## config.mk

```make
export PLATFORM = asap7
export DESIGN_NAME = sipo_frame_ctrl
export DESIGN_NICKNAME = d
export VERILOG_FILES = /design/src/rtl/sipo_frame_ctrl.sv
export SDC_FILE = /design/constraint.sdc
export NUM_CORES = 1
export LEC_CHECK = 0
export ABC_AREA = 1
export BUFFER_PORTS_ARGS = -buffer_cell BUFx2_ASAP7_75t_R
export CAP_MARGIN = 20
export CORE_UTILIZATION = 50
export CORNER = TC
export DETAILED_ROUTE_END_ITERATION = 12
export GPL_TIMING_DRIVEN = 0
export MAX_ROUTING_LAYER = M5
export PLACE_DENSITY = 0.78
export SETUP_SLACK_MARGIN = 2.0
export SLEW_MARGIN = 10
export SYNTH_ARGS = -nofsm -noshare
export SYNTH_HDL_FRONTEND = slang
export SYNTH_SLANG_ARGS = --single-unit
```

## constraint.sdc

```tcl
# times in ps, capacitances in fF
create_clock -name clk -period 530 [get_ports clk]
set_input_delay 53 -clock clk [delete_from_list [all_inputs] [get_ports clk]]
set_output_delay 53 -clock clk [all_outputs]
set_load 5 [all_outputs]
```

## src/rtl/sipo_frame_ctrl.sv

```systemverilog
// Serial-in/parallel-out frame receiver: collects WIDTH bits LSB-first after a
// start strobe and hands the word to a ready/valid consumer, flagging dropped words.
module sipo_frame_ctrl #(
  parameter  int WIDTH = 8,
  localparam int CNT_W = $clog2(WIDTH + 1)
) (
  input  logic             clk,
  input  logic             reset,
  input  logic             start,
  input  logic             bit_valid,
  input  logic             serial_in,
  input  logic             abort,
  input  logic             data_ready,
  output logic [WIDTH-1:0] data_out,
  output logic             data_valid,
  output logic             busy,
  output logic [CNT_W-1:0] bit_cnt,
  output logic             overrun
);

  typedef enum logic {
    IDLE  = 1'b0,
    SHIFT = 1'b1
  } state_t;

  state_t           state, state_d;
  logic [WIDTH-1:0] sr, sr_d;
  logic [CNT_W-1:0] cnt, cnt_d;
  logic [WIDTH-1:0] dout_d;
  logic             dv_d;
  logic             ovr_d;
  logic [WIDTH-1:0] word;

  // New bit enters at the MSB so after WIDTH shifts the first bit sits at bit 0.
  assign word = {serial_in, sr[WIDTH-1:1]};

  always_comb begin
    // NOTE: every signal gets a default before the case so no path leaves one unassigned (no latches).
    state_d = state;
    sr_d    = sr;
    cnt_d   = cnt;
    dout_d  = data_out;
    dv_d    = data_valid;
    ovr_d   = overrun;

    if (data_valid && data_ready) dv_d = 1'b0;

    unique case (state)
      IDLE: begin
        if (start) begin
          state_d = SHIFT;
          sr_d    = '0;
          cnt_d   = '0;
        end
      end
      SHIFT: begin
        if (abort) begin
          state_d = IDLE;
          sr_d    = '0;
          cnt_d   = '0;
        end else if (bit_valid) begin
          if (cnt == CNT_W'(WIDTH - 1)) begin
            state_d = IDLE;
            sr_d    = '0;
            cnt_d   = '0;
            // A consumer taking the old word this cycle frees the holding register.
            if (!data_valid || data_ready) begin
              dout_d = word;
              dv_d   = 1'b1;
            end else begin
              ovr_d  = 1'b1;
            end
          end else begin
            sr_d  = word;
            cnt_d = cnt + CNT_W'(1);
          end
        end
      end
      default: state_d = IDLE;
    endcase
  end

  // NOTE: sequential state uses non-blocking assignments so all registers update from pre-edge values.
  always_ff @(posedge clk or posedge reset) begin
    if (reset) begin
      state      <= IDLE;
      sr         <= '0;
      cnt        <= '0;
      data_out   <= '0;
      data_valid <= 1'b0;
      overrun    <= 1'b0;
    end else begin
      state      <= state_d;
      sr         <= sr_d;
      cnt        <= cnt_d;
      data_out   <= dout_d;
      data_valid <= dv_d;
      overrun    <= ovr_d;
    end
  end

  assign busy    = (state == SHIFT);
  assign bit_cnt = cnt;

endmodule

```

==> results of run 1 <==
[final cells by class]
type | count | area (sq um) | area share
tie cells | 22 | 0.962 | 0.0445
well taps | 42 | 1.22 | 0.0566
clock inverters | 1 | 0.0729 | 0.00337
inverters | 30 | 1.50 | 0.0694
clock buffers | 3 | 0.219 | 0.0101
multi-input cells | 61 | 7.79 | 0.360
flip-flops and latches | 22 | 8.34 | 0.385
repair buffers | 21 | 1.53 | 0.0708
[where the power goes]
part	switching [uW]	internal, uW
clock	15.5	6.68
sequential	4.31	32.3
combinational	16.3	8.45
[flip-flops by register name (all words and copies together) (netlist names)]
signal and flops:
data_out 8, overrun 1, busy 1, sr 7, bit_cnt 4, data_valid 1
[metrics by stage]
stage	hold WS (ps)	worst slack, ps	power [uW]
2_1_floorplan	55.7	307	57.0
3_3_place_gp	57.9	301	61.9
3_5_place_dp	59.5	294	62.7
4_1_cts	15.5	287	84.7
5_1_grt	13.5	282	87.2
6_report	16.4	290	83.6
[synth_stat cells (all sizes together)]
| cell | n | area [sq um] |
|---|---|---|
| OAI21 | 11 | 1.28 |
| NAND3 | 8 | 1.28 |
| INV | 30 | 1.50 |
| AO21 | 1 | 0.0875 |
| NOR2 | 7 | 0.962 |
| OR3 | 1 | 0.0875 |
| OAI22 | 7 | 1.02 |
| AND2 | 1 | 0.0875 |
| DFFASRHQN | 22 | 8.34 |
| NAND2 | 21 | 2.54 |
| AOI21 | 2 | 0.233 |
| TIEHI | 1 | 0.0437 |
| OA21 | 2 | 0.204 |
[metal layers]
layer	GRT usage	vias up
M1	-	419
M2	0.128	562
M3	0.120	48
M4	0.0150	18
M5	0.0319	0
M6	-	0
M7	-	-
[cell families (layout without fill, tap and decap cells)]
kind of cell | Yosys count | count (layout) | synth area share
buffers and inverters | 30 | 55 | 0.0850
flip-flops | 22 | 22 | 0.472
AND/OR/NAND/NOR | 38 | 38 | 0.281
other | 1 | 22 | 0.00248
AO/OA/AOI/OAI | 23 | 23 | 0.160
[worst min-delay path: cells and delay by family]
family	cells	cell delay, ps
buffers and inverters	2	26
AOI/OAI and AO/OA	1	8
[how the worst min path moves through the flow]
stage / end / slack (ps) / startpoint
2_1_floorplan: sr[7] / 56 / serial_in
3_3_place_gp: sr[1] / 58 / sr[1]
3_5_place_dp: sr[1] / 59 / sr[1]
4_1_cts: sr[7] / 15 / serial_in
5_1_grt: sr[7] / 13 / serial_in
6_report: sr[7] / 16 / serial_in
==> flow_summary.ini, run 1 <==
[status]
outcome = complete, no violations

[routing]
m2Wirelength_um = 93
initialDrtViolationCount = 24
wl_per_cell_um = 1.30
top_layer_used = M5
finalWirelength_um = 263
wl_m3_um = 133
ant_nets = 0
wl_m4_um = 19
route.detailed.drc = 0
vias = 1047
vias_per_cell = 5.18
first_pass_iters = 2

[clocking]
root_buffer = BUFx2
cts.clk_slew.worst_paths_ps = 39
cts_tree = done
clock_sinks = 22
htreeDepth = 1
cts_hold_buffers = 0
clock_latency_ps = 49
postCtsSetupBuffers = 0
clockBufferDepth = 2
cts_buffers = 3
cts_resized = 0

[layout]
diodes = 0
final_cells = 202
final_cell_mix = BUFx2, INVx1, DFFASRHQNx1, TIEHIx1, NAND2x2
n_fill_cell = 181
post-route-util = 0.648
drive_gt1_frac = 0.331
stdcell_area_sq_um = 21.6
final_common_cell = BUFx2
areaGrowthSynthToFinish_pct = 22.4
final_nets = 168

[synthesis]
ys_seq_elements = 22
ys_seq_area_frac = 0.472
avgSynthCellArea_sq_um = 0.155
yosysWarnings = 1
postSynthCellCount = 114
syn_area_sq_um = 17.7
ys_types = 18

[worst_setup_path]
critPathRequiredTime_ps = 477
cp.depth = 2
reg2reg_from = bit_cnt[0]
critical_path_class = register to output pin
cpMaxStageDelayCell = DFFASRHQNx1
start_kind = register
cp-end-kind = output pin
r2r-end = data_out[6]
critPathMaxFanout = 3
cp.arrival_ps = 187
crit_start = bit_cnt[2]
crit_family = flip-flops
slowest_delay_ps = 91
r2r_slack_ps = 295
crit_buf_inv = 2
rr_worst_depth = 6
crit_chain = INVx4 -> BUFx2
endpoint = bit_cnt[2]

[sta]
rsz0062_at_grt = no
final.setup_skew_ps = 4.55
hold_viol = 0
fin_crit_sh = 0.454
finalSetupTns_ps = 0
max_freq_mhz = 4160
setup_viol = 0
drv_slew = 0
max_slew_margin = 0.413
tightest_slew_ps = 188
min_period_ps = 240

[die]
die_h_um = 7.94
die-area_sq_um = 63.1
ios = 22
coreArea_sq_um = 33.4
placementRows = 21
start_util = 0.529
die_w_um = 7.94

[grt]
grt_pass1_vias = 1057
track_usage = 0.0781
grt_max_degree = 23
grt_overflow = 0
grt_pass1_wl_um = 469

[placement]
place_area_sq_um = 21.3
gp_congestion = 0.543
post-place-cells = 198
dp.final_hpwl_um = 209
portBuffers = 21

[power]
vdd.ir_drop.worst_uv = 2430
p_per_area_mw_per_mm2 = 3870
p_leak_uw = 0.0142

[min_path]
hold_depth = 3
hp-class = input port to register

[run]
cap_violations = 0
No activity file was read; power rests on OpenSTA's default activity.
==> inputs of run 2 (changes only) <==
PLACE_DENSITY = 0.81   (was 0.78)
clock period = 195 ps   (was 530 ps; I/O delays follow)
==> flow_summary.ini, run 2 (synthesized netlist as in run 1, its figures left out) <==
[status]
outcome = complete, but fails checks
violations = setup timing

[power]
p_leak_uw = 0.0188
vdd.ir_drop.worst_uv = 6870
p_per_area_mw_per_mm2 = 11000

[layout]
n_fill_cell = 157
areaGrowthSynthToFinish_pct = 38.1
final_nets = 190
largest_register_ffs = 8
diodes = 0
ff_latch_area_sq_um = 8.34
drive_gt1_frac = 0.451
stdcell_area_sq_um = 24.4
multiInputGateArea_sq_um = 8.37
final_cell_mix = DFFASRHQNx1, TIEHIx1, INVx1, BUFx2, NAND2x2
top_register = data_out

[worst_setup_path]
rr_worst_depth = 6
cp.arrival_ps = 250
crit_start = busy
cp-end-kind = register
r2r_slack_ps = -22
critical_path_class = register to register
start_kind = register
crit_chain = NOR2x2 -> NAND2x2 -> BUFx6f -> NOR2x2 -> NAND3x1 -> NAND2x2
cpMaxStageDelayCell = DFFASRHQNx1
reg2reg_from = busy
endpoint = data_out[4]
r2r-end = data_out[4]
slowest_delay_ps = 82
critPathRequiredTime_ps = 228
critPathMaxFanout = 5

[die]
placementRows = 21
start_util = 0.529
die_h_um = 7.94
coreArea_sq_um = 33.4
die-area_sq_um = 63.1
ios = 22
die_w_um = 7.94

[grt]
grt_pass1_wl_um = 518
grt_overflow = 0
grt_max_degree = 23
track_usage = 0.0883
grt_pass1_vias = 1160

[routing]
vias = 1194
first_pass_iters = 2
finalWirelength_um = 300
ant_nets = 0
initialDrtViolationCount = 38
wl_per_cell_um = 1.34
vias_per_cell = 5.33
route.detailed.drc = 0

[sta]
hold_viol = 0
finalWorstSetupSlack_ps = -22.1
final.setup_skew_ps = 4.66
drv_slew = 0
setup_viol = 26
fin_crit_sh = 1.11
max_freq_mhz = 4610
tightest_slew_ps = 185
min_period_ps = 217
max_slew_margin = 0.422
finalSetupTns_ps = -349
rsz0062_at_grt = yes

[placement]
gp_congestion = 0.527
portBuffers = 21
dp.final_hpwl_um = 207
place_area_sq_um = 21.4

[clocking]
clock_latency_ps = 49
clock_sinks = 22
clockBufferDepth = 2
htreeDepth = 1
cts.clk_slew.worst_paths_ps = 40
cts_tree = done
root_buffer = BUFx2
cts_buffers = 3

[min_path]
hp-class = input port to register

[run]
cap_violations = 0
run 2: cell type report:
type                            instances  area share
Timing Repair Buffer                   41       0.151
Clock inverter                          1     0.00299
Tie cell                               22      0.0394
Multi-Input combinational cell         63       0.343
Sequential cell                        22       0.342
Inverter                               30      0.0633
Clock buffer                            3     0.00896
Tap cell                               42      0.0502
run 2: repair_timing:
action / 4_1_cts / 5_1_grt
setup buffers: 15 / 4
cloned: 2 / 0
endpoints found under the hold margin: 3 / 1
hold buffers: 2 / 1
endpoints found under the setup margin: 25 / 28
gates resized for setup: 15 / 7
pin swaps: 16 / 12
run 2: worst min path at each step:
stage          startpoint          to  slack [ps]  cells past startpoint
6_report        bit_valid  bit_cnt[2]           4                      4
3_5_place_dp    serial_in       sr[7]          45                      3
2_1_floorplan   serial_in       sr[7]          22                      2
5_1_grt         bit_valid  bit_cnt[2]           4                      4
3_3_place_gp    serial_in       sr[7]          46                      3
4_1_cts         serial_in       sr[7]           1                      4
run 2: critical path: cells and delay by family (launching register included):
kind	cells	cell delay (ps)
simple gates	5	94
flops	1	82
buf+inv	1	23
run 2: layer usage:
metal  track usage  up-vias  routed length, um
M1               -      465                  -
M2           0.131      646                 95
M3           0.142       65                161
M4          0.0246       18                 29
M5          0.0340        0                 14
M6               -        0                  0
M7               -        -                  0
run 2: per-stage QoR:
stage	hold slack, ps	worst slack (ps)	cells	total power, uW	utilization
floorplan	22.2	-24.1	135	155	-
global placement	45.5	-36.7	198	168	0.641
detailed placement	45.1	-41.9	198	169	0.641
CTS	0.966	-19.5	221	263	0.717
global route	4.29	-27.0	224	278	0.731
finish	3.89	-22.1	224	268	0.731
run 2: where the power goes:
group          leakage [uW]  switching [uW]  internal [uW]  total [uW]
clock network      0.000281            42.8           18.2        60.9
registers           0.00319            8.81           87.8        96.7
logic                0.0154            58.4           52.4         111
total                0.0188             110            158         268
==> inputs of run 3 (changes only) <==
PLACE_DENSITY = 0.78   (was 0.81)
clock period = 280 ps   (was 195 ps; I/O delays follow)
==> flow_summary.ini, run 3 (synthesized netlist as in run 1, its figures left out) <==
[status]
outcome = complete, no violations

[layout]
final_cell_mix = BUFx2, INVx1, DFFASRHQNx1, TIEHIx1, NAND2x2
largest_register_ffs = 8
areaGrowthSynthToFinish_pct = 22.9
top_register = data_out
n_fill_cell = 179
final_cells = 203
final_common_cell = BUFx2
ff_latch_area_sq_um = 8.34
drive_gt1_frac = 0.335
final_nets = 169
diodes = 0
multiInputGateArea_sq_um = 7.79

[grt]
grt_pass1_wl_um = 474
track_usage = 0.0788
grt_max_degree = 23
grt_pass1_vias = 1067
grt_overflow = 0

[routing]
first_pass_iters = 2
finalWirelength_um = 263
wl_per_cell_um = 1.30
route.detailed.drc = 0
initialDrtViolationCount = 24
vias = 1051
ant_nets = 0
vias_per_cell = 5.18

[sta]
final.setup_skew_ps = 4.55
hold_viol = 0
max_freq_mhz = 4250
setup_viol = 0
finalSetupTns_ps = 0
drv_slew = 0
rsz0062_at_grt = no
tightest_slew_ps = 187
max_slew_margin = 0.415
min_period_ps = 235
fin_crit_sh = 0.840

[power]
p_leak_uw = 0.0143
vdd.ir_drop.worst_uv = 4600
p_per_area_mw_per_mm2 = 7300

[run]
cap_violations = 0

[clocking]
postCtsSetupBuffers = 0
cts.clk_slew.worst_paths_ps = 38
cts_tree = done
htreeDepth = 1
cts_buffers = 3
root_buffer = BUFx2
cts_resized = 0
clock_latency_ps = 49
clockBufferDepth = 2
clock_sinks = 22

[worst_setup_path]
endpoint = data_out[6]
crit_start = bit_cnt[0]
start_kind = register
critPathMaxFanout = 9
r2r_slack_ps = 45
cp.arrival_ps = 268
critPathRequiredTime_ps = 313
critical_path_class = register to register
cp-end-kind = register
reg2reg_from = bit_cnt[0]
rr_worst_depth = 6
r2r-end = data_out[6]

[die]
coreArea_sq_um = 33.4
start_util = 0.529
die-area_sq_um = 63.1
placementRows = 21
ios = 22
die_h_um = 7.94
die_w_um = 7.94

[placement]
post-place-cells = 198
gp_congestion = 0.543
portBuffers = 21
dp.final_hpwl_um = 209

[min_path]
hold_depth = 3
hp-class = input port to register
==> run 3: cell types whose count changed in the layout (fill, tap and decap cells not counted), sizes merged <==
| cell | delta |
|---|---|
| NOR2 | -1 |
| NAND2 | -1 |
| BUF | -19 |
==> run 3: repair_timing <==
action                                 in CTS  in global routing
hold buffers                                1                  0
setup endpoints to repair                   0                  0
endpoints found under the hold margin       2                  0
==> run 3: final cells by class <==
class / instances / share of cell area
clock buffer: 3 / 0.0101
clock inverter: 1 / 0.00336
inverter: 30 / 0.0692
multi-input combinational: 61 / 0.359
sequential: 22 / 0.384
tap: 42 / 0.0564
tie: 22 / 0.0443
timing repair buffer: 22 / 0.0739
==> run 3: through the flow <==
step,total power (uW),cell area [sq um],worst slack (ps),hold slack [ps],utilization
floorplan,108,18.6,57.0,30.7,-
global placement,117,21.3,51.2,53.3,0.640
detailed placement,119,21.3,44.2,53.6,0.640
CTS,161,21.7,42.9,3.34,0.651
global route,165,21.7,33.2,2.75,0.651
finish,158,21.7,44.8,5.82,0.651
==> run 3: worst max-delay path, stage by stage, from the launching register on <==
cell and delay [ps]:
DFFASRHQNx1 87, NOR2x2 32, INVx2 16, NOR2x2 15, NAND2x2 31, OAI21x1 20, NAND2x2 15
==> run 3: worst min path at each step <==
stage	slack, ps	end	start
2_1_floorplan	31	sr[7]	serial_in
3_3_place_gp	53	sr[7]	serial_in
3_5_place_dp	54	sr[7]	serial_in
4_1_cts	3	busy	abort
5_1_grt	3	busy	abort
6_report	6	busy	abort
==> run 3: routing by layer <==
| layer | wire length (um) | up-vias | global-route usage |
|---|---|---|---|
| M1 | - | 421 | - |
| M2 | 95 | 564 | 0.129 |
| M3 | 133 | 48 | 0.121 |
| M4 | 19 | 18 | 0.0150 |
| M5 | 15 | 0 | 0.0319 |
| M6 | 0 | 0 | - |
| M7 | 0 | - | - |
==> run 3: report_power, final <==
part / switching, uW / total (uW) / leakage, uW / internal, uW
logic: 30.9 / 47.0 / 0.0108 / 16.2
registers: 8.16 / 69.4 / 0.00319 / 61.2
clock network: 29.4 / 42.1 / 0.000281 / 12.6
